The PDK used here is ASAP7 with modified .lib files: the timing, capacitance and power values were changed, while the .lef, .gds and wire RC files are unchanged. All results below are for the modified .lib, and differ from what the original PDK gives.

$ cat src/rtl/pc_pkg.sv
// Shared definitions for the popcount family: FSM state encoding, LUT geometry
// and the count-width helper.
package pc_pkg;

  localparam int LUT_AW = 8;
  localparam int LUT_DW = 4;

  typedef enum logic [1:0] {
    IDLE = 2'd0,
    RUN  = 2'd1,
    DONE = 2'd2
  } state_t;

  // Width needed to hold any count from 0 up to data_w inclusive.
  function automatic int cnt_w(input int data_w);
    return $clog2(data_w + 1);
  endfunction

endpackage

$ cat src/rtl/pc_lut_seq_if.sv
// Word-in / count-out valid-ready bus for the sequential popcount block.
interface pc_lut_seq_if #(
  parameter int DATA_W = 32
);
  import pc_pkg::*;

  localparam int CNT_W = cnt_w(DATA_W);

  logic              in_valid;
  logic              in_ready;
  logic [DATA_W-1:0] in_data;
  logic              out_valid;
  logic              out_ready;
  logic [CNT_W-1:0]  out_count;

  modport master (
    output in_valid, in_data, out_ready,
    input  in_ready, out_valid, out_count
  );

  modport slave (
    input  in_valid, in_data, out_ready,
    output in_ready, out_valid, out_count
  );

endinterface

$ cat src/rtl/pc_lut_8bit.sv
// Combinational 8-bit popcount lookup table; the ROM contents are built at
// elaboration from the index bits.
module pc_lut_8bit
  import pc_pkg::*;
(
  input  logic [LUT_AW-1:0] addr,
  output logic [LUT_DW-1:0] q
);

  logic [LUT_DW-1:0] rom [2**LUT_AW];

  for (genvar gi = 0; gi < 2**LUT_AW; gi++) begin : g_rom
    localparam logic [LUT_AW-1:0] V = LUT_AW'(gi);
    assign rom[gi] = LUT_DW'(V[0]) + LUT_DW'(V[1]) + LUT_DW'(V[2]) + LUT_DW'(V[3])
                   + LUT_DW'(V[4]) + LUT_DW'(V[5]) + LUT_DW'(V[6]) + LUT_DW'(V[7]);
  end

  assign q = rom[addr];

endmodule

$ cat src/rtl/pc_lut_seq.sv
// Sequential popcount: one byte per cycle through a shared 8-bit LUT, LSB byte first.
// Optional early termination on an all-zero remainder: PC_LUT_SEQ_EARLY_EXIT_EN.
module pc_lut_seq
  import pc_pkg::*;
#(
  parameter int DATA_W = 32
) (
  input  logic          clk,
  input  logic          rst_n,
  pc_lut_seq_if.slave   bus,
  output logic          busy
);

  localparam int NBYTES = DATA_W / 8;
  localparam int CNT_W  = cnt_w(DATA_W);
  localparam int IDX_W  = (NBYTES > 1) ? $clog2(NBYTES) : 1;

  if (DATA_W < 8 || (DATA_W % 8) != 0) begin : g_bad_width
    $error("pc_lut_seq: DATA_W must be a multiple of 8 and at least 8");
  end

  state_t            state_reg, state_next;
  logic [DATA_W-1:0] shreg_reg, shreg_next;
  logic [CNT_W-1:0]  acc_reg, acc_next;
  logic [CNT_W-1:0]  out_count_reg, out_count_next;
  logic [IDX_W-1:0]  idx_reg, idx_next;
  logic [LUT_DW-1:0] q;
  logic [CNT_W-1:0]  sum;
  logic              last_pass;

  pc_lut_8bit u_lut (
    .addr (shreg_reg[LUT_AW-1:0]),
    .q    (q)
  );

  assign sum = acc_reg + CNT_W'(q);

`ifdef PC_LUT_SEQ_EARLY_EXIT_EN
  // Nothing left above the current byte: this pass already completes the count.
  assign last_pass = (idx_reg == IDX_W'(NBYTES - 1)) || ((shreg_reg >> LUT_AW) == '0);
`else
  assign last_pass = (idx_reg == IDX_W'(NBYTES - 1));
`endif

  always_ff @(posedge clk or negedge rst_n) begin
    if (!rst_n) begin
      state_reg     <= IDLE;
      shreg_reg     <= '0;
      acc_reg       <= '0;
      out_count_reg <= '0;
      idx_reg       <= '0;
    end else begin
      state_reg     <= state_next;
      shreg_reg     <= shreg_next;
      acc_reg       <= acc_next;
      out_count_reg <= out_count_next;
      idx_reg       <= idx_next;
    end
  end

  always_comb begin
    state_next     = state_reg;
    shreg_next     = shreg_reg;
    acc_next       = acc_reg;
    out_count_next = out_count_reg;
    idx_next       = idx_reg;
    unique case (state_reg)
      IDLE: begin
        if (bus.in_valid) begin
          shreg_next = bus.in_data;
          acc_next   = '0;
          idx_next   = '0;
          state_next = RUN;
        end
      end
      RUN: begin
        acc_next   = sum;
        shreg_next = shreg_reg >> LUT_AW;
        idx_next   = idx_reg + 1'b1;
        if (last_pass) begin
          out_count_next = sum;
          state_next     = DONE;
        end
      end
      DONE: begin
        // Accepting a new word waits for the cycle after the output handshake.
        if (bus.out_ready) state_next = IDLE;
      end
      default: state_next = IDLE;
    endcase
  end

  assign bus.in_ready  = (state_reg == IDLE);
  assign bus.out_valid = (state_reg == DONE);
  assign bus.out_count = out_count_reg;
  assign busy          = (state_reg != IDLE);

endmodule

$ cat src/flat_wrapper.sv
// flat-port wrapper written by rule: the top's interface ports become plain ports
module pc_lut_seq_flat import pc_pkg::*;
#(
  parameter int DATA_W = 32
)
  (clk, rst_n, busy, bus_in_valid, bus_in_data, bus_out_ready, bus_in_ready, bus_out_valid, bus_out_count);
  pc_lut_seq_if #(.DATA_W(DATA_W)) bus_i ();
  input  logic clk;
  input  logic rst_n;
  output logic busy;
  input wire logic [$bits(bus_i.in_valid)-1:0] bus_in_valid;
  input wire logic [$bits(bus_i.in_data)-1:0] bus_in_data;
  input wire logic [$bits(bus_i.out_ready)-1:0] bus_out_ready;
  output wire logic [$bits(bus_i.in_ready)-1:0] bus_in_ready;
  output wire logic [$bits(bus_i.out_valid)-1:0] bus_out_valid;
  output wire logic [$bits(bus_i.out_count)-1:0] bus_out_count;
  assign bus_i.in_valid = bus_in_valid;
  assign bus_i.in_data = bus_in_data;
  assign bus_i.out_ready = bus_out_ready;
  assign bus_in_ready = bus_i.in_ready;
  assign bus_out_valid = bus_i.out_valid;
  assign bus_out_count = bus_i.out_count;
  pc_lut_seq #(.DATA_W(DATA_W)) u_core (.clk(clk), .rst_n(rst_n), .bus(bus_i), .busy(busy));
endmodule
$ cat config.mk
export PLATFORM = asap7
export DESIGN_NAME = pc_lut_seq_flat
export DESIGN_NICKNAME = d
export VERILOG_FILES = /design/src/rtl/pc_pkg.sv /design/src/rtl/pc_lut_seq_if.sv /design/src/rtl/pc_lut_8bit.sv /design/src/rtl/pc_lut_seq.sv /design/src/flat_wrapper.sv
export SDC_FILE = /design/constraint.sdc
export NUM_CORES = 1
export LEC_CHECK = 0
export ABC_CLOCK_PERIOD_IN_PS = 480
export BC_NLDM_LIB_FILES = /design/modified/asap7sc7p5t_AO_RVT_FF_nldm_211120.lib /design/modified/asap7sc7p5t_INVBUF_RVT_FF_nldm_220122.lib /design/modified/asap7sc7p5t_OA_RVT_FF_nldm_211120.lib /design/modified/asap7sc7p5t_SIMPLE_RVT_FF_nldm_211120.lib /design/modified/asap7sc7p5t_SEQ_RVT_FF_nldm_220123.lib
export CORE_MARGIN = 1
export CORE_UTILIZATION = 47
export CORNER = BC
export CTS_BUF_LIST = BUFx16f_ASAP7_75t_R
export DETAILED_ROUTE_END_ITERATION = 16
export DONT_BUFFER_PORTS = 1
export GPL_TIMING_DRIVEN = 0
export REMOVE_ABC_BUFFERS = 1
export SETUP_SLACK_MARGIN = 5.0
export SLEW_MARGIN = 20
export SYNTH_ARGS = -nofsm -noshare
export SYNTH_HDL_FRONTEND = slang
export SYNTH_SLANG_ARGS = --single-unit
$ cat constraint.sdc
# times in ps, capacitances in fF
create_clock -name clk -period 480 [get_ports clk]
set_clock_uncertainty 20 [all_clocks]
set_input_delay 72 -clock clk [delete_from_list [all_inputs] [get_ports clk]]
set_output_delay 72 -clock clk [all_outputs]
set_load 10 [all_outputs]
$ cat asap7_excerpts/config.mk
# From asap7/config.mk (excerpt)
# A value set with ?= is a default, which the design's own settings replace.
export DONT_USE_CELLS          = *x1p*_ASAP7* *xp*_ASAP7*
export DONT_USE_CELLS          += SDF* ICG*
export PLACE_DENSITY ?= 0.60
export MIN_ROUTING_LAYER       ?= M2
export MIN_CLK_ROUTING_LAYER   ?= M4
export MAX_ROUTING_LAYER       ?= M7
$ cat asap7_excerpts/tech.lef
# From asap7/lef/asap7_tech_1x_201209.lef (excerpt)
LAYER M1
  TYPE ROUTING ;
  DIRECTION VERTICAL ;
  PITCH 0.036 ;
  WIDTH 0.018 ;
END M1
LAYER M2
  TYPE ROUTING ;
  DIRECTION HORIZONTAL ;
  WIDTH 0.018 ;
  PITCH 0.045 0.036 ;
END M2
LAYER M3
  TYPE ROUTING ;
  DIRECTION VERTICAL ;
  PITCH 0.036 ;
  WIDTH 0.018 ;
END M3
LAYER M4
  TYPE ROUTING ;
  DIRECTION HORIZONTAL ;
  PITCH 0.048 ;
  WIDTH 0.024 ;
END M4
LAYER M5
  TYPE ROUTING ;
  DIRECTION VERTICAL ;
  PITCH 0.048 ;
  WIDTH 0.024 ;
END M5
LAYER M6
  TYPE ROUTING ;
  DIRECTION HORIZONTAL ;
  PITCH 0.064 ;
  WIDTH 0.032 ;
END M6
LAYER M7
  TYPE ROUTING ;
  DIRECTION VERTICAL ;
  PITCH 0.064 ;
  WIDTH 0.032 ;
  TYPE ROUTING ;
  DIRECTION VERTICAL ;
END M7
# From asap7/lef/asap7sc7p5t_28_R_1x_220121a.lef (excerpt)
SITE asap7sc7p5t
  CLASS CORE ;
  SIZE 0.054 BY 0.270 ;
END asap7sc7p5t
$ cat asap7_excerpts/setRC.tcl
# From asap7/setRC.tcl (excerpt)
# Resistance in kohm and capacitance in fF, per um of wire. Final timing uses extracted values instead.
set_layer_rc -layer M2 -resistance 4.62311E-02 -capacitance 1.84542E-01
set_layer_rc -layer M3 -resistance 3.63251E-02 -capacitance 1.53955E-01
set_layer_rc -layer M4 -resistance 2.03083E-02 -capacitance 1.89434E-01
set_layer_rc -layer M5 -resistance 1.93005E-02 -capacitance 1.71593E-01
set_layer_rc -layer M6 -resistance 1.18619E-02 -capacitance 1.76146E-01
set_layer_rc -layer M7 -resistance 1.25311E-02 -capacitance 1.47030E-01
set_wire_rc -signal -resistance 3.23151E-02 -capacitance 1.73323E-01
set_wire_rc -clock -resistance 5.13971E-02 -capacitance 1.44549E-01
$ cat asap7_excerpts/modified/cells.lib
/* modified .lib: these are not the original PDK's values */
/* Excerpt of the modified library that the flow read. Cells: for some kinds of gate, the type with
   the most instances after synthesis (run 1). It also covers part of the worst setup path after
   synthesis (run 1). Some of that path's arcs have their delay table, with only the index points
   near the path's slews and loads. Of an arc's conditions, only those that set its delay on the
   path are kept. The other tables are samples, cut to their first index points. Units and nominal
   conditions, the same in each file, are given once. Everything else is left out. */
/* /design/modified/asap7sc7p5t_AO_RVT_FF_nldm_211120.lib (modified) */
library (asap7sc7p5t_AO_RVT_FF_nldm_211120) {
  delay_model : table_lookup;
  capacitive_load_unit (1,ff);
  leakage_power_unit : "1pW";
  time_unit : "1ps";
  voltage_unit : "1V";
  nom_voltage : 0.77;
  lu_table_template (delay_template_7x7_x1) {
    variable_1 : input_net_transition;
    variable_2 : total_output_net_capacitance;
  }
  power_lut_template (power_template_7x7_x1) {
    variable_1 : input_transition_time;
    variable_2 : total_output_net_capacitance;
  }
  cell (AOI211x1_ASAP7_75t_R) {
    area : 0.17496;
    pin (Y) {
      direction : output;
      function : "(!A1 * !B * !C) + (!A2 * !B * !C)";
      timing () {
        related_pin : "A1";
        timing_sense : negative_unate;
        timing_type : combinational;
        cell_rise (delay_template_7x7_x1) {
          index_1 ("5, 10");
          index_2 ("5.76, 11.52");
          values ( \
            "32.7289, 57.4801", \
            "33.9572, 58.7274" \
          );
        }
      }
    }
    pin (A1) {
      direction : input;
      capacitance : 0.860824;
    }
    pin (A2) {
      direction : input;
      capacitance : 0.93718;
    }
    pin (B) {
      direction : input;
      capacitance : 0.916569;
    }
    pin (C) {
      direction : input;
      capacitance : 0.996099;
    }
  }
  cell (AOI21x1_ASAP7_75t_R) {
    area : 0.11664;
    leakage_power () {
      value : 96.1432;
    }
    pin (Y) {
      direction : output;
      function : "(!A1 * !B) + (!A2 * !B)";
      internal_power () {
        related_pin : "B";
        when : "(!A1 * !A2)";
        rise_power (power_template_7x7_x1) {
          index_1 ("5, 10, 20");
          index_2 ("0.36, 0.72");
          values ( \
            "0.30856, 0.313103", \
            "0.303367, 0.305888", \
            "0.3074, 0.308302" \
          );
        }
      }
    }
    pin (A1) {
      direction : input;
      capacitance : 1.1654;
    }
    pin (A2) {
      direction : input;
      capacitance : 1.02438;
    }
    pin (B) {
      direction : input;
      capacitance : 1.16712;
    }
  }
}
/* /design/modified/asap7sc7p5t_INVBUF_RVT_FF_nldm_220122.lib (modified) */
library (asap7sc7p5t_INVBUF_RVT_FF_nldm_211120) {
  lu_table_template (delay_template_7x7_x1) {
    variable_1 : input_net_transition;
    variable_2 : total_output_net_capacitance;
  }
  cell (BUFx2_ASAP7_75t_R) {
    area : 0.0729;
    leakage_power () {
      value : 79.1505;
    }
    pin (Y) {
      direction : output;
      function : "A";
      timing () {
        related_pin : "A";
        timing_sense : positive_unate;
        timing_type : combinational;
        cell_fall (delay_template_7x7_x1) {
          index_1 ("20, 40");
          index_2 ("2.88, 5.76, 11.52, 23.04");
          values ( \
            "23.8439, 28.2769, 36.3472, 52.1027", \
            "29.5581, 34.1422, 42.3185, 58.0941" \
          );
        }
      }
    }
    pin (A) {
      direction : input;
      capacitance : 0.600124;
    }
  }
  cell (INVx1_ASAP7_75t_R) {
    area : 0.04374;
    leakage_power () {
      value : 40.7702;
    }
    pin (Y) {
      direction : output;
      function : "!A";
      timing () {
        related_pin : "A";
        timing_sense : negative_unate;
        timing_type : combinational;
        cell_fall (delay_template_7x7_x1) {
          index_1 ("20, 40");
          index_2 ("0.72, 1.44, 2.88");
          values ( \
            "8.78085, 11.989, 16.9435", \
            "11.0342, 15.3597, 22.0593" \
          );
        }
      }
    }
    pin (A) {
      direction : input;
      capacitance : 0.64953;
    }
  }
}
/* /design/modified/asap7sc7p5t_OA_RVT_FF_nldm_211120.lib (modified) */
library (asap7sc7p5t_OA_RVT_FF_nldm_211120) {
  lu_table_template (delay_template_7x7_x1) {
    variable_1 : input_net_transition;
    variable_2 : total_output_net_capacitance;
  }
  cell (OA211x2_ASAP7_75t_R) {
    area : 0.11664;
    leakage_power () {
      value : 107.673;
    }
    pin (Y) {
      direction : output;
      function : "(A1 * B * C) + (A2 * B * C)";
    }
    pin (A1) {
      direction : input;
      capacitance : 0.551989;
    }
    pin (A2) {
      direction : input;
      capacitance : 0.581827;
    }
    pin (B) {
      direction : input;
      capacitance : 0.445757;
    }
    pin (C) {
      direction : input;
      capacitance : 0.456206;
    }
  }
  cell (OAI22x1_ASAP7_75t_R) {
    area : 0.1458;
    pin (Y) {
      direction : output;
      function : "(!A1 * !A2) + (!B1 * !B2)";
      timing () {
        related_pin : "B1";
        timing_sense : negative_unate;
        timing_type : combinational;
        when : "(A1 * !A2 * !B2)";
        cell_fall (delay_template_7x7_x1) {
          index_1 ("20, 40, 80");
          index_2 ("0.72, 1.44");
          values ( \
            "10.3128, 12.0496", \
            "12.558, 14.5992", \
            "15.2944, 17.999" \
          );
        }
      }
    }
    pin (A1) {
      direction : input;
      capacitance : 1.22159;
    }
    pin (A2) {
      direction : input;
      capacitance : 1.36189;
    }
    pin (B1) {
      direction : input;
      capacitance : 1.12648;
    }
    pin (B2) {
      direction : input;
      capacitance : 1.27425;
    }
  }
}
/* /design/modified/asap7sc7p5t_SIMPLE_RVT_FF_nldm_211120.lib (modified) */
library (asap7sc7p5t_SIMPLE_RVT_FF_nldm_250407) {
  lu_table_template (delay_template_7x7) {
    variable_1 : input_net_transition;
    variable_2 : total_output_net_capacitance;
  }
  power_lut_template (power_template_7x7) {
    variable_1 : input_transition_time;
    variable_2 : total_output_net_capacitance;
  }
  cell (AND2x2_ASAP7_75t_R) {
    area : 0.08748;
    cell_leakage_power : 100.528;
    leakage_power () {
      value : 100.528;
    }
    pin (Y) {
      direction : output;
      function : "(A * B)";
      timing () {
        related_pin : "A";
        timing_sense : positive_unate;
        timing_type : combinational;
        cell_fall (delay_template_7x7) {
          index_1 ("10, 20");
          index_2 ("1.44, 2.88");
          values ( \
            "19.6229, 22.3079", \
            "23.5807, 26.267" \
          );
        }
      }
    }
    pin (A) {
      direction : input;
      capacitance : 0.492008;
    }
    pin (B) {
      direction : input;
      capacitance : 0.502;
    }
  }
  cell (FAx1_ASAP7_75t_R) {
    area : 0.20412;
    cell_leakage_power : 101.801;
    leakage_power () {
      value : 101.801;
    }
    pin (CON) {
      direction : output;
      function : "(!A * !B) + (!A * !CI) + (!B * !CI)";
      timing () {
        related_pin : "B";
        timing_sense : negative_unate;
        timing_type : combinational;
        when : "(!A * CI)";
        cell_rise (delay_template_7x7) {
          index_1 ("5, 10, 20, 40");
          index_2 ("1.44, 2.88");
          values ( \
            "15.8073, 22.0896", \
            "16.9741, 23.3043", \
            "19.4516, 25.8273", \
            "24.4398, 31.0726" \
          );
        }
      }
    }
    pin (SN) {
      direction : output;
      function : "(A * B * !CI) + (A * !B * CI) + (!A * B * CI) + (!A * !B * !CI)";
    }
    pin (A) {
      direction : input;
      capacitance : 2.75843;
    }
    pin (B) {
      direction : input;
      capacitance : 3.02667;
    }
    pin (CI) {
      direction : input;
      capacitance : 2.22924;
    }
  }
  cell (NAND2x1_ASAP7_75t_R) {
    area : 0.08748;
    cell_leakage_power : 80.3251;
    leakage_power () {
      value : 80.3251;
    }
    pin (Y) {
      direction : output;
      function : "(!A) + (!B)";
      timing () {
        related_pin : "B";
        timing_sense : negative_unate;
        timing_type : combinational;
        cell_rise (delay_template_7x7) {
          index_1 ("10, 20");
          index_2 ("1.44, 2.88, 5.76");
          values ( \
            "12.1972, 17.0849, 26.6043", \
            "15.7932, 21.2357, 30.7726" \
          );
        }
      }
      internal_power () {
        related_pin : "B";
        rise_power (power_template_7x7) {
          index_1 ("5, 10, 20");
          index_2 ("0.72, 1.44, 2.88");
          values ( \
            "0.222733, 0.243519, 0.262538", \
            "0.203146, 0.22118, 0.242156", \
            "0.196221, 0.20701, 0.221484" \
          );
        }
      }
    }
    pin (A) {
      direction : input;
      capacitance : 1.04661;
    }
    pin (B) {
      direction : input;
      capacitance : 1.04813;
    }
  }
  cell (NOR2x1_ASAP7_75t_R) {
    area : 0.08748;
    cell_leakage_power : 70.1855;
    leakage_power () {
      value : 70.1855;
    }
    pin (Y) {
      direction : output;
      function : "(!A * !B)";
      timing () {
        related_pin : "B";
        timing_sense : negative_unate;
        timing_type : combinational;
        cell_fall (delay_template_7x7) {
          index_1 ("5, 10");
          index_2 ("1.44, 2.88, 5.76");
          values ( \
            "4.93219, 7.18965, 11.5822", \
            "5.89701, 8.17648, 12.5969" \
          );
        }
      }
    }
    pin (A) {
      direction : input;
      capacitance : 1.22017;
    }
    pin (B) {
      direction : input;
      capacitance : 1.23669;
    }
  }
  cell (OR3x1_ASAP7_75t_R) {
    area : 0.08748;
    cell_leakage_power : 64.0699;
    leakage_power () {
      value : 64.0699;
    }
    pin (Y) {
      direction : output;
      function : "(A) + (B) + (C)";
      timing () {
        related_pin : "A";
        timing_sense : positive_unate;
        timing_type : combinational;
        cell_rise (delay_template_7x7) {
          index_1 ("20, 40, 80");
          index_2 ("0.72, 1.44, 2.88");
          values ( \
            "8.38757, 9.71888, 12.2141", \
            "9.88426, 11.2349, 13.7276", \
            "11.6248, 13.0261, 15.5197" \
          );
        }
      }
    }
    pin (A) {
      direction : input;
      capacitance : 0.712528;
    }
    pin (B) {
      direction : input;
      capacitance : 0.668374;
    }
    pin (C) {
      direction : input;
      capacitance : 0.704432;
    }
  }
  cell (TIEHIx1_ASAP7_75t_R) {
    area : 0.04374;
    cell_leakage_power : 0.78701;
    leakage_power () {
      value : 0.78701;
    }
    pin (H) {
      direction : output;
      function : "1";
    }
  }
  cell (XNOR2x2_ASAP7_75t_R) {
    area : 0.16038;
    cell_leakage_power : 177.52;
    leakage_power () {
      value : 177.52;
    }
    pin (Y) {
      direction : output;
      function : "(A * B) + (!A * !B)";
      timing () {
        related_pin : "A";
        timing_sense : non_unate;
        timing_type : combinational;
        cell_rise (delay_template_7x7) {
          index_1 ("5, 10, 20");
          index_2 ("1.44, 2.88, 5.76");
          values ( \
            "18.4544, 20.4724, 24.0954", \
            "19.4827, 21.5055, 25.1249", \
            "21.2825, 23.3027, 26.9314" \
          );
        }
      }
    }
    pin (A) {
      direction : input;
      capacitance : 1.39609;
    }
    pin (B) {
      direction : input;
      capacitance : 1.3085;
    }
  }
}
/* /design/modified/asap7sc7p5t_SEQ_RVT_FF_nldm_220123.lib (modified) */
library (asap7sc7p5t_SEQ_RVT_FF_nldm_220123) {
  lu_table_template (delay_template_7x7) {
    variable_1 : input_net_transition;
    variable_2 : total_output_net_capacitance;
  }
  power_lut_template (passive_power_template_7x1) {
    variable_1 : input_transition_time;
  }
  cell (DFFASRHQNx1_ASAP7_75t_R) {
    area : 0.37908;
    leakage_power () {
      value : 253.592;
    }
    pin (QN) {
      direction : output;
      function : "IQN";
      timing () {
        related_pin : "CLK";
        timing_sense : non_unate;
        timing_type : rising_edge;
        cell_fall (delay_template_7x7) {
          index_1 ("5, 10, 20");
          index_2 ("1.44, 2.88, 5.76");
          values ( \
            "34.3746, 39.7431, 47.9314", \
            "35.6812, 41.0503, 49.2362", \
            "38.0578, 43.4342, 51.6205" \
          );
        }
      }
    }
    pin (CLK) {
      direction : input;
      capacitance : 0.669192;
      internal_power () {
        when : "(!D * !RESETN * !SETN * !QN)";
        rise_power (passive_power_template_7x1) {
          index_1 ("5, 10, 20");
          values ( \
            "0.24753, 0.243948, 0.240479" \
          );
        }
      }
    }
    pin (D) {
      direction : input;
      capacitance : 0.829161;
    }
    pin (RESETN) {
      direction : input;
      capacitance : 1.06787;
    }
    pin (SETN) {
      direction : input;
      capacitance : 1.54873;
    }
    ff (IQN,IQNN) {
      clear : "!SETN";
      clocked_on : "CLK";
      next_state : "!D";
      preset : "!RESETN";
    }
  }
}
# results with the modified .lib
==> Cells and area after synthesis (run 1), for the excerpt's cell types <==
{ "synth_cell_usage": {"columns": ["cell_type", "count", "total_area_um2"], "rows": [
  ["DFFASRHQNx1", 48, 18.196],
  ["NAND2x1", 36, 3.149],
  ["INVx1", 31, 1.356],
  ["AOI21x1", 27, 3.149],
  ["OA211x2", 26, 3.033],
  ["BUFx2", 17, 1.239],
  ["AND2x2", 12, 1.050],
  ["OR3x1", 9, 0.787],
  ["XNOR2x2", 8, 1.283],
  ["NOR2x1", 6, 0.525],
  ["OAI22x1", 2, 0.292],
  ["FAx1", 1, 0.204],
  ["AOI211x1", 1, 0.175],
  ["TIEHIx1", 1, 0.044],
  ["other types (21)", 85, 10.396],
  ["all cells", 310, 44.877]
]} }

==> Cell delays on the worst setup path before layout (run 1) <==
Ideal clock, no wire load.
{ "synth_path_start": {"path_type": "reg2reg", "launch_clk_at_ps": 0.0} }
{ "synth_path_arcs": {"columns": ["cell_type", "pins", "edge_in_out", "in_slew_ps", "load_cap_fF", "cell_delay_ps"], "rows": [
  ["DFFASRHQNx1", "CLK->QN", "rise->fall", 0.0, 3.18, 39.3],
  ["BUFx2", "A->Y", "fall->fall", 24.0, 8.04, 32.7],
  ["NAND3x1", "C->Y", "fall->rise", 26.9, 3.37, 31.6],
  ["OAI22x1", "B1->Y", "rise->fall", 40.4, 1.05, 13.5],
  ["NAND2x1", "B->Y", "fall->rise", 17.7, 1.58, 15.5],
  ["AND5x1", "E->Y", "rise->rise", 19.4, 1.89, 40.6],
  ["OR3x1", "A->Y", "rise->rise", 23.2, 1.24, 9.6],
  ["NOR2x1", "B->Y", "rise->fall", 6.3, 3.03, 7.7],
  ["FAx1", "B->CON", "fall->rise", 13.1, 1.96, 20.0],
  ["INVx1", "A->Y", "rise->fall", 33.4, 0.48, 9.0],
  ["AND2x2", "A->Y", "fall->fall", 11.2, 0.86, 19.0],
  ["AOI211x1", "A1->Y", "fall->rise", 7.1, 6.45, 36.2],
  ["AND4x1", "D->Y", "rise->rise", 69.8, 0.50, 30.1],
  ["AO221x2", "C->Y", "rise->rise", 11.6, 0.83, 19.2]
]} }
{ "synth_capture": {"arrival_time_ps": 323.9, "required_ps": 447.2, "path_slack_ps": 123.3} }

# results with the modified .lib
==> results of run 1 <==
[worst reg2reg max path, stage by stage, from the launching register on]
cell         delay, ps
DFFASRHQNx1         79
NAND3x1             49
OAI22x1             16
NAND2x1             19
AND5x1              43
OR3x1               10
NOR2x1               8
FAx1                21
INVx1               10
AND2x2              19
AOI211x1            40
AND4x1              33
AO221x2             20
[area by class of cell]
cell class / count / area share (%)
Timing Repair Buffer: 6 / 1.67
Clock buffer: 5 / 3.22
Tap cell: 70 / 4.10
Inverter: 31 / 2.72
Clock inverter: 3 / 0.293
Tie cell: 48 / 4.22
Multi-Input combinational cell: 208 / 47.2
Sequential cell: 48 / 36.6
[cells in the mapped netlist (5+ instances only)]
cell type,count
OR3x1,9
AO31x2,5
INVx1,31
AOI21x1,27
OA211x2,26
AND3x1,6
NAND2x1,36
AND2x2,12
OAI21x1,7
BUFx2,17
DFFASRHQNx1,48
AO21x1,13
OA21x2,10
NOR2x1,6
XNOR2x2,8
AO32x1,10
[metrics by stage]
stage	util, %	hold slack (ps)	worst slack (ps)	instance area [µm²]
3_3_place_gp	51.3	15.1	83.7	47.1
3_5_place_dp	51.7	15.5	83.5	47.5
4_1_cts	53.9	11.3	81.8	49.5
5_1_grt	54.2	10.8	66.7	49.8
2_1_floorplan	-	14.0	108	45.1
6_report	54.2	11.5	81.3	49.8
[layer usage]
layer | routed length, µm | share of wire, %
M7 | 0 | 0
M6 | 0 | 0
M2 | 306 | 39
M4 | 57 | 7.2
M3 | 394 | 50
M5 | 32 | 4.0
[worst max path at each step]
stage | slack (ps) | to
after global placement | 84 | u_core.acc_reg[5]
after CTS | 82 | u_core.acc_reg[5]
after detailed placement | 84 | u_core.acc_reg[5]
after floorplan | 108 | u_core.acc_reg[5]
after global routing | 67 | u_core.acc_reg[5]
final | 81 | u_core.acc_reg[5]
[kinds of logic (layout without fill, tap and decap cells)]
logic type / after synthesis / in the layout / share of synthesized area, %
compound gates: 106 / 106 / 28.6
xor+xnor: 11 / 11 / 3.93
fa+ha+maj: 2 / 2 / 0.747
buf+inv: 53 / 45 / 7.15
flops: 48 / 48 / 40.5
other cells: 1 / 48 / 0.0975
simple gates: 89 / 89 / 18.9
[what timing repair did]
item,in CTS,in global routing
endpoints found under the hold margin,25,0
hold buffers,3,0
setup buffers,0,0
endpoints found under the setup margin,0,0
==> impl_metrics.csv, run 1 <==
group,metric,value,unit
drt,drc_errors,0,
setup_path,r2r.worst_path.cells,12,
final_layout,area_growth,10.9,%
clock_tree,ctsLongestPathBuffers,2,
place,routabilityCongestion,0.515,
synth,synth_top_cell_by_area,"DFFASRHQNx1",
setup_path,crit_buf_inv,1,
drt,drtIter0Drc,94,
clock_tree,ctsRootBufferMaster,"BUFx16f",
setup_path,start_kind,"register",
die,die_x,11.8,µm
synth,syn_area,44.9,µm²
final_layout,largest_reg_flops,32,
drt,post_drt_via_cell_ratio,6.90,
clock_tree,cts_resized,0,
final_layout,drive_gt1_share,24.4,%
drt,dr.pass1.iters,4,
sta,tns,0,ps
sta,hold_viol,0,
die,core_area,91.9,µm²
synth,ys_warn_count,1,
clock_tree,cts_tree,"built",
final_layout,multiInputGateArea,23.5,µm²
setup_path,cp-startpoint,"u_core.shreg_reg[0]",
die,start_util,48.9,%
sta,drv_slew,0,
final_layout,mostFrequentLayoutCells,"48 x DFFASRHQNx1, 48 x TIEHIx1, 35 x NAND2x1",
place,placed_cells,406,
die,die_area,139,µm²
setup_path,cp_top_family,"simple AND/OR/NAND/NOR gates",
drt,wl_per_cell,1.89,µm
sta,grt_setup_unrepaired,"no",
grt,use_m2,16.0,%
sta,fmax,2510,MHz
setup_path,cp.required,486,ps
sta,post-route-min-period,399,ps
setup_path,setup.worst_path.end_class,"register",
setup_path,path_max_fanout,19,
final_layout,nets,385,
grt,m3_usage,15.1,%
synth,synth_area_leaders,"DFFASRHQNx1 41%, NAND2x1 7.0%, AOI21x1 7.0%",
grt,grt_max_degree,38,
clock_tree,clock-sinks,48,
status,status,"finished clean",
setup_path,r2r_start,"u_core.shreg_reg[0]",
grt,grt.busiest_layer,"M2",
final_layout,fillCellCount,473,
setup_path,cp_cell_sequence,"NAND3x1 -> OAI22x1 -> NAND2x1 -> AND5x1 -> OR3x1 -> NOR2x1 -> FAx1 -> INVx1 -> AND2x2 -> AOI211x1 -> AND4x1 -> AO221x2",
clock_tree,clk_latency,39,ps
drt,wl,791,µm
grt,overflow,0,
synth,syn_area_per_cell,0.145,µm²
grt,grt_pass1_vias,2832,
die,die_y,11.8,µm
synth,ys_types,35,
grt,grt_usage,7.36,%
setup_path,reg2reg_to,"u_core.acc_reg[5]",
sta,post-route-period-util,83.1,%
setup_path,crit_path_top_delay_cell,"DFFASRHQNx1",
flow_run,drv_cap,0,
drt,vias,2891,
sta,max-slew-margin-rel,62.1,%
clock_tree,cts_buffers,5,
synth,synthCells,310,
setup_path,critPathKind,"register to register",
final_layout,n_antenna_cell,0,
clock_tree,cts_max_level,2,
worst_hold_path,worstHoldPathType,"input port to async pin",
place,post-dp-hpwl,545,µm
setup_path,crit_cells,12,
die,std_cell_rows,35,
setup_path,cpPeakStageDelay,79,ps
sta,finalSetupViolations,0,
grt,grt_use_m4,2.66,%
clock_tree,clk_pin_slew,12,ps
synth,synthFlopType,"DFFASRHQNx1",
final_layout,fin_cells,419,
setup_path,r2r_slack,81,ps
grt,grt_pass1_wl,1.34,mm
final_layout,ff_latch_area,18.2,µm²
drt,ant_nets,0,
die,io_pins,45,
synth,synth-async-reset-ratio,100,%
synth,yosysSeqAreaShare,40.5,%
place,io_buffers,0,
synth,synth_seq_cells,48,
synth,yosysTopAreaCellShare,40.5,%
setup_path,arrival,404,ps
sta,worst_pin_slew,121,ps
Power of run 1 is left out: the tool's default activity adds up to more than one toggle a clock period on the data nets, which glitch-free logic cannot reach.
==> run 2: changes to the inputs <==
- ABC_CLOCK_PERIOD_IN_PS: 480 -> 415
- clock period: 480 -> 415 ps (I/O delays scaled with it)
# results with the modified .lib
==> impl_metrics.csv, run 2 (synthesis gave the netlist of run 1 again) <==
group,metric,value,unit
status,status,"finished clean",
place,io_buffers,0,
flow_run,drv_cap,0,
setup_path,setup.worst_path.end_class,"register",
grt,grt_max_degree,49,
grt,grt_pass1_vias,2821,
sta,max-slew-margin-rel,26.2,%
setup_path,cp-startpoint,"u_core.shreg_reg[1]",
drt,dr.pass1.iters,4,
final_layout,area_growth,11.5,%
sta,fmax,2560,MHz
drt,wl,776,µm
setup_path,crit_cells,12,
setup_path,r2r_start,"u_core.shreg_reg[1]",
final_layout,largest_reg_flops,32,
die,start_util,48.9,%
grt,grt_pass1_wl,1.32,mm
clock_tree,ctsLongestPathBuffers,2,
setup_path,cp-endpoint,"u_core.acc_reg[5]",
setup_path,r2r_slack,25,ps
sta,finalSetupViolations,0,
grt,overflow,0,
setup_path,cp_top_family,"simple AND/OR/NAND/NOR gates",
die,io_pins,45,
sta,drv_slew,0,
place,post-dp-hpwl,545,µm
setup_path,arrival,396,ps
final_layout,mostFrequentLayoutCells,"48 x DFFASRHQNx1, 48 x TIEHIx1, 35 x NAND2x1",
die,die_y,11.8,µm
die,die_area,139,µm²
final_layout,drive_gt1_share,25.0,%
setup_path,cp.required,421,ps
clock_tree,cts_resized,0,
setup_path,start_kind,"register",
drt,post_drt_via_cell_ratio,6.87,
drt,vias,2901,
setup_path,cpPeakStageDelay,72,ps
drt,ant_nets,0,
clock_tree,clk_pin_slew,14,ps
drt,drc_errors,0,
die,die_x,11.8,µm
setup_path,crit_buf_inv,1,
setup_path,path_max_fanout,16,
drt,drtIter0Drc,97,
grt,grt_usage,7.19,%
clock_tree,clock-sinks,48,
clock_tree,cts_buffers,5,
worst_hold_path,worstHoldPathType,"input port to register",
die,std_cell_rows,35,
setup_path,reg2reg_to,"u_core.acc_reg[5]",
final_layout,nets,388,
sta,worst_pin_slew,236,ps
drt,wl_per_cell,1.84,µm
setup_path,r2r.worst_path.cells,12,
setup_path,critPathKind,"register to register",
clock_tree,clk_latency,39,ps
setup_path,crit_path_top_delay_cell,"DFFASRHQNx1",
clock_tree,cts_max_level,2,
clock_tree,ctsRootBufferMaster,"BUFx16f",
sta,hold_viol,0,
setup_path,cp_cell_sequence,"NAND3x1 -> OAI22x1 -> NAND2x1 -> AND5x1 -> OR3x1 -> NOR2x1 -> FAx1 -> INVx1 -> AND2x2 -> AOI211x1 -> AND4x1 -> AO221x2",
sta,tns,0,ps
sta,post-route-min-period,390,ps
sta,grt_setup_unrepaired,"no",
sta,post-route-period-util,94.1,%
clock_tree,cts_tree,"built",
place,routabilityCongestion,0.515,
die,core_area,91.9,µm²
final_layout,n_antenna_cell,0,
run 2: changes by cell type in the layout (fill, tap and decap cells not counted):
cell   before  now
BUFx3       0    5
BUFx2       3    1
run 2: per-stage QoR:
stage | hold slack (ps) | utilization (%) | worst slack (ps) | cell area [µm²] | cells
finish | 9.18 | 54.5 | 24.5 | 50.1 | 422
global route | 7.67 | 54.5 | 11.1 | 50.1 | 422
CTS | 9.11 | 53.7 | 16.8 | 49.3 | 415
detailed placement | 15.5 | 51.7 | 18.5 | 47.5 | 406
global placement | 15.1 | 51.3 | 18.7 | 47.1 | 405
floorplan | 14.0 | - | 43.0 | 45.1 | 335
run 2: what timing repair did:
action                     4_1_cts  5_1_grt
hold endpoints to repair        48        0
hold buffers                     1        0
setup buffers                    0        5
setup endpoints to repair        0        1
run 2: how the worst min path moves through the flow:
stage,from,to,slack (ps),cells past startpoint
2_1_floorplan,u_core.shreg_reg[10],u_core.shreg_reg[10],14,1
3_3_place_gp,u_core.shreg_reg[19],u_core.shreg_reg[19],15,1
3_5_place_dp,u_core.shreg_reg[19],u_core.shreg_reg[19],16,1
4_1_cts,bus_in_data[28],u_core.shreg_reg[28],9,1
5_1_grt,bus_in_data[28],u_core.shreg_reg[28],8,1
6_report,bus_in_data[28],u_core.shreg_reg[28],9,1
run 2: layout make-up:
type,instances,area [µm²]
fill,474,41.8
multi-input combinational,208,23.5
sequential,48,18.2
tie,48,2.10
tap,70,2.04
clock buffer,5,1.60
inverter,31,1.36
timing repair buffer,9,1.12
clock inverter,3,0.146
run 2: routing by layer:
metal	wire (µm)	vias to the layer above	part of all wire [%]	track usage, %
M7	0	-	0	0
M6	0	0	0	0
M5	32	0	4.1	2.21
M4	55	35	7.1	2.63
M3	385	118	50	14.6
M2	302	1626	39	15.7
M1	-	1122	-	-
Power of run 2 is left out for the same reason.
==> run 3: changes to the inputs <==
- BUFFER_PORTS_ARGS: default -> -buffer_cell BUFx3_ASAP7_75t_R
- DONT_BUFFER_PORTS: 1 -> default
- PLACE_DENSITY: default -> 0.69
# results with the modified .lib
==> impl_metrics.csv, run 3 (synthesis gave the netlist of run 1 again) <==
group,metric,value,unit
clock_tree,clock-sinks,48,
die,core_area,91.9,µm²
final_layout,area_growth,19.0,%
sta,hold_viol,0,
die,start_util,48.9,%
clock_tree,cts_tree,"built",
sta,post-route-period-util,95.1,%
final_layout,mostFrequentLayoutCells,"48 x DFFASRHQNx1, 48 x TIEHIx1, 46 x BUFx3",
place,routabilityCongestion,0.518,
worst_hold_path,worstHoldPathType,"register to register",
place,post-dp-hpwl,544,µm
grt,m3_usage,14.2,%
sta,tns,0,ps
drt,wl_per_cell,1.61,µm
die,std_cell_rows,35,
clock_tree,clk_latency,38,ps
final_layout,drive_gt1_share,32.5,%
final_layout,design_area,53.4,µm²
final_layout,nets,427,
flow_run,drv_cap,0,
sta,worst_pin_slew,242,ps
die,die_y,11.8,µm
grt,grt.busiest_layer,"M2",
setup_path,critPathKind,"register to register",
clock_tree,clk_pin_slew,12,ps
drt,post_drt_via_cell_ratio,6.68,
setup_path,arrival,400,ps
sta,post-route-min-period,395,ps
setup_path,r2r_slack,20,ps
clock_tree,cts_resized,0,
clock_tree,ctsLongestPathBuffers,2,
grt,overflow,0,
sta,grt_setup_unrepaired,"no",
drt,drtIter0Drc,56,
die,die_x,11.8,µm
sta,drv_slew,0,
setup_path,cp.required,421,ps
sta,finalSetupViolations,0,
final_layout,fillCellCount,494,
clock_tree,cts_max_level,2,
setup_path,start_kind,"register",
place,place_area,51.4,µm²
grt,grt_usage,6.88,%
setup_path,path_max_fanout,16,
final_layout,n_antenna_cell,0,
drt,drc_errors,0,
drt,wl,740,µm
grt,grt_pass1_wl,1.27,mm
sta,max-slew-margin-rel,24.3,%
clock_tree,cts_buffers,5,
drt,dr.pass1.iters,2,
final_layout,largest_reg_flops,32,
die,die_area,139,µm²
drt,ant_nets,0,
grt,grt_use_m4,2.57,%
setup_path,setup.worst_path.end_class,"register",
grt,use_m2,14.8,%
grt,grt_max_degree,49,
drt,vias,3078,
grt,grt_pass1_vias,2918,
clock_tree,ctsRootBufferMaster,"BUFx16f",
status,status,"finished clean",
die,io_pins,45,
place,io_buffers,44,
sta,fmax,2530,MHz
[run 3: stage by stage]
stage          setup WS [ps]  utilization (%)  std cells  hold slack (ps)
2_1_floorplan           43.0                -        335             14.0
3_3_place_gp            21.6             55.5        449             15.1
3_5_place_dp            17.3             55.9        450             15.4
4_1_cts                 14.9             57.8        458             15.6
5_1_grt                 9.99             58.2        461             16.2
6_report                20.3             58.2        461             15.3
[run 3: final timing paths]
| kind | startpoint | end | cells after the start |
|---|---|---|---|
| worst max-delay path | u_core.shreg_reg[1] | u_core.acc_reg[5] | 12 |
| worst min-delay path | u_core.shreg_reg[20] | u_core.shreg_reg[20] | 1 |
| worst max register to register | u_core.shreg_reg[1] | u_core.acc_reg[5] | 12 |
| worst min register to register | u_core.shreg_reg[20] | u_core.shreg_reg[20] | 1 |
| max in group asynchronous | rst_n | u_core.shreg_reg[24] | 1 |
| min in group asynchronous | rst_n | u_core.bus.out_count[2] | 1 |
[run 3: critical path, stage by stage, from the launching register on]
cell         delay [ps]
DFFASRHQNx1          71
NAND3x1              49
OAI22x1              15
NAND2x1              17
AND5x1               43
OR3x1                10
NOR2x1                8
FAx1                 21
INVx1                10
AND2x2               20
AOI211x1             41
AND4x1               32
AO221x2              20
[run 3: layer usage]
metal  part of all wire [%]  up-vias  routed length, µm
M3                       51      127                378
M4                      7.8       27                 58
M6                        0        0                  0
M1                        -     1200                  -
M7                        0        -                  0
M5                      3.6        0                 27
M2                       37     1724                276
[run 3: layout make-up]
type / count / area [µm²] / share of cell area (%)
Tap cell: 70 / 2.04 / 3.82
Clock inverter: 3 / 0.146 / 0.273
Clock buffer: 5 / 1.60 / 3.00
Inverter: 31 / 1.36 / 2.54
Multi-Input combinational cell: 208 / 23.5 / 44.0
Timing Repair Buffer: 48 / 4.49 / 8.41
Tie cell: 48 / 2.10 / 3.93
Sequential cell: 48 / 18.2 / 34.1
[run 3: what timing repair did]
| item | CTS | global route |
|---|---|---|
| endpoints found under the setup margin | 0 | 1 |
| hold buffers | 0 | 0 |
| setup buffers | 0 | 3 |
Power of run 3 is left out for the same reason.
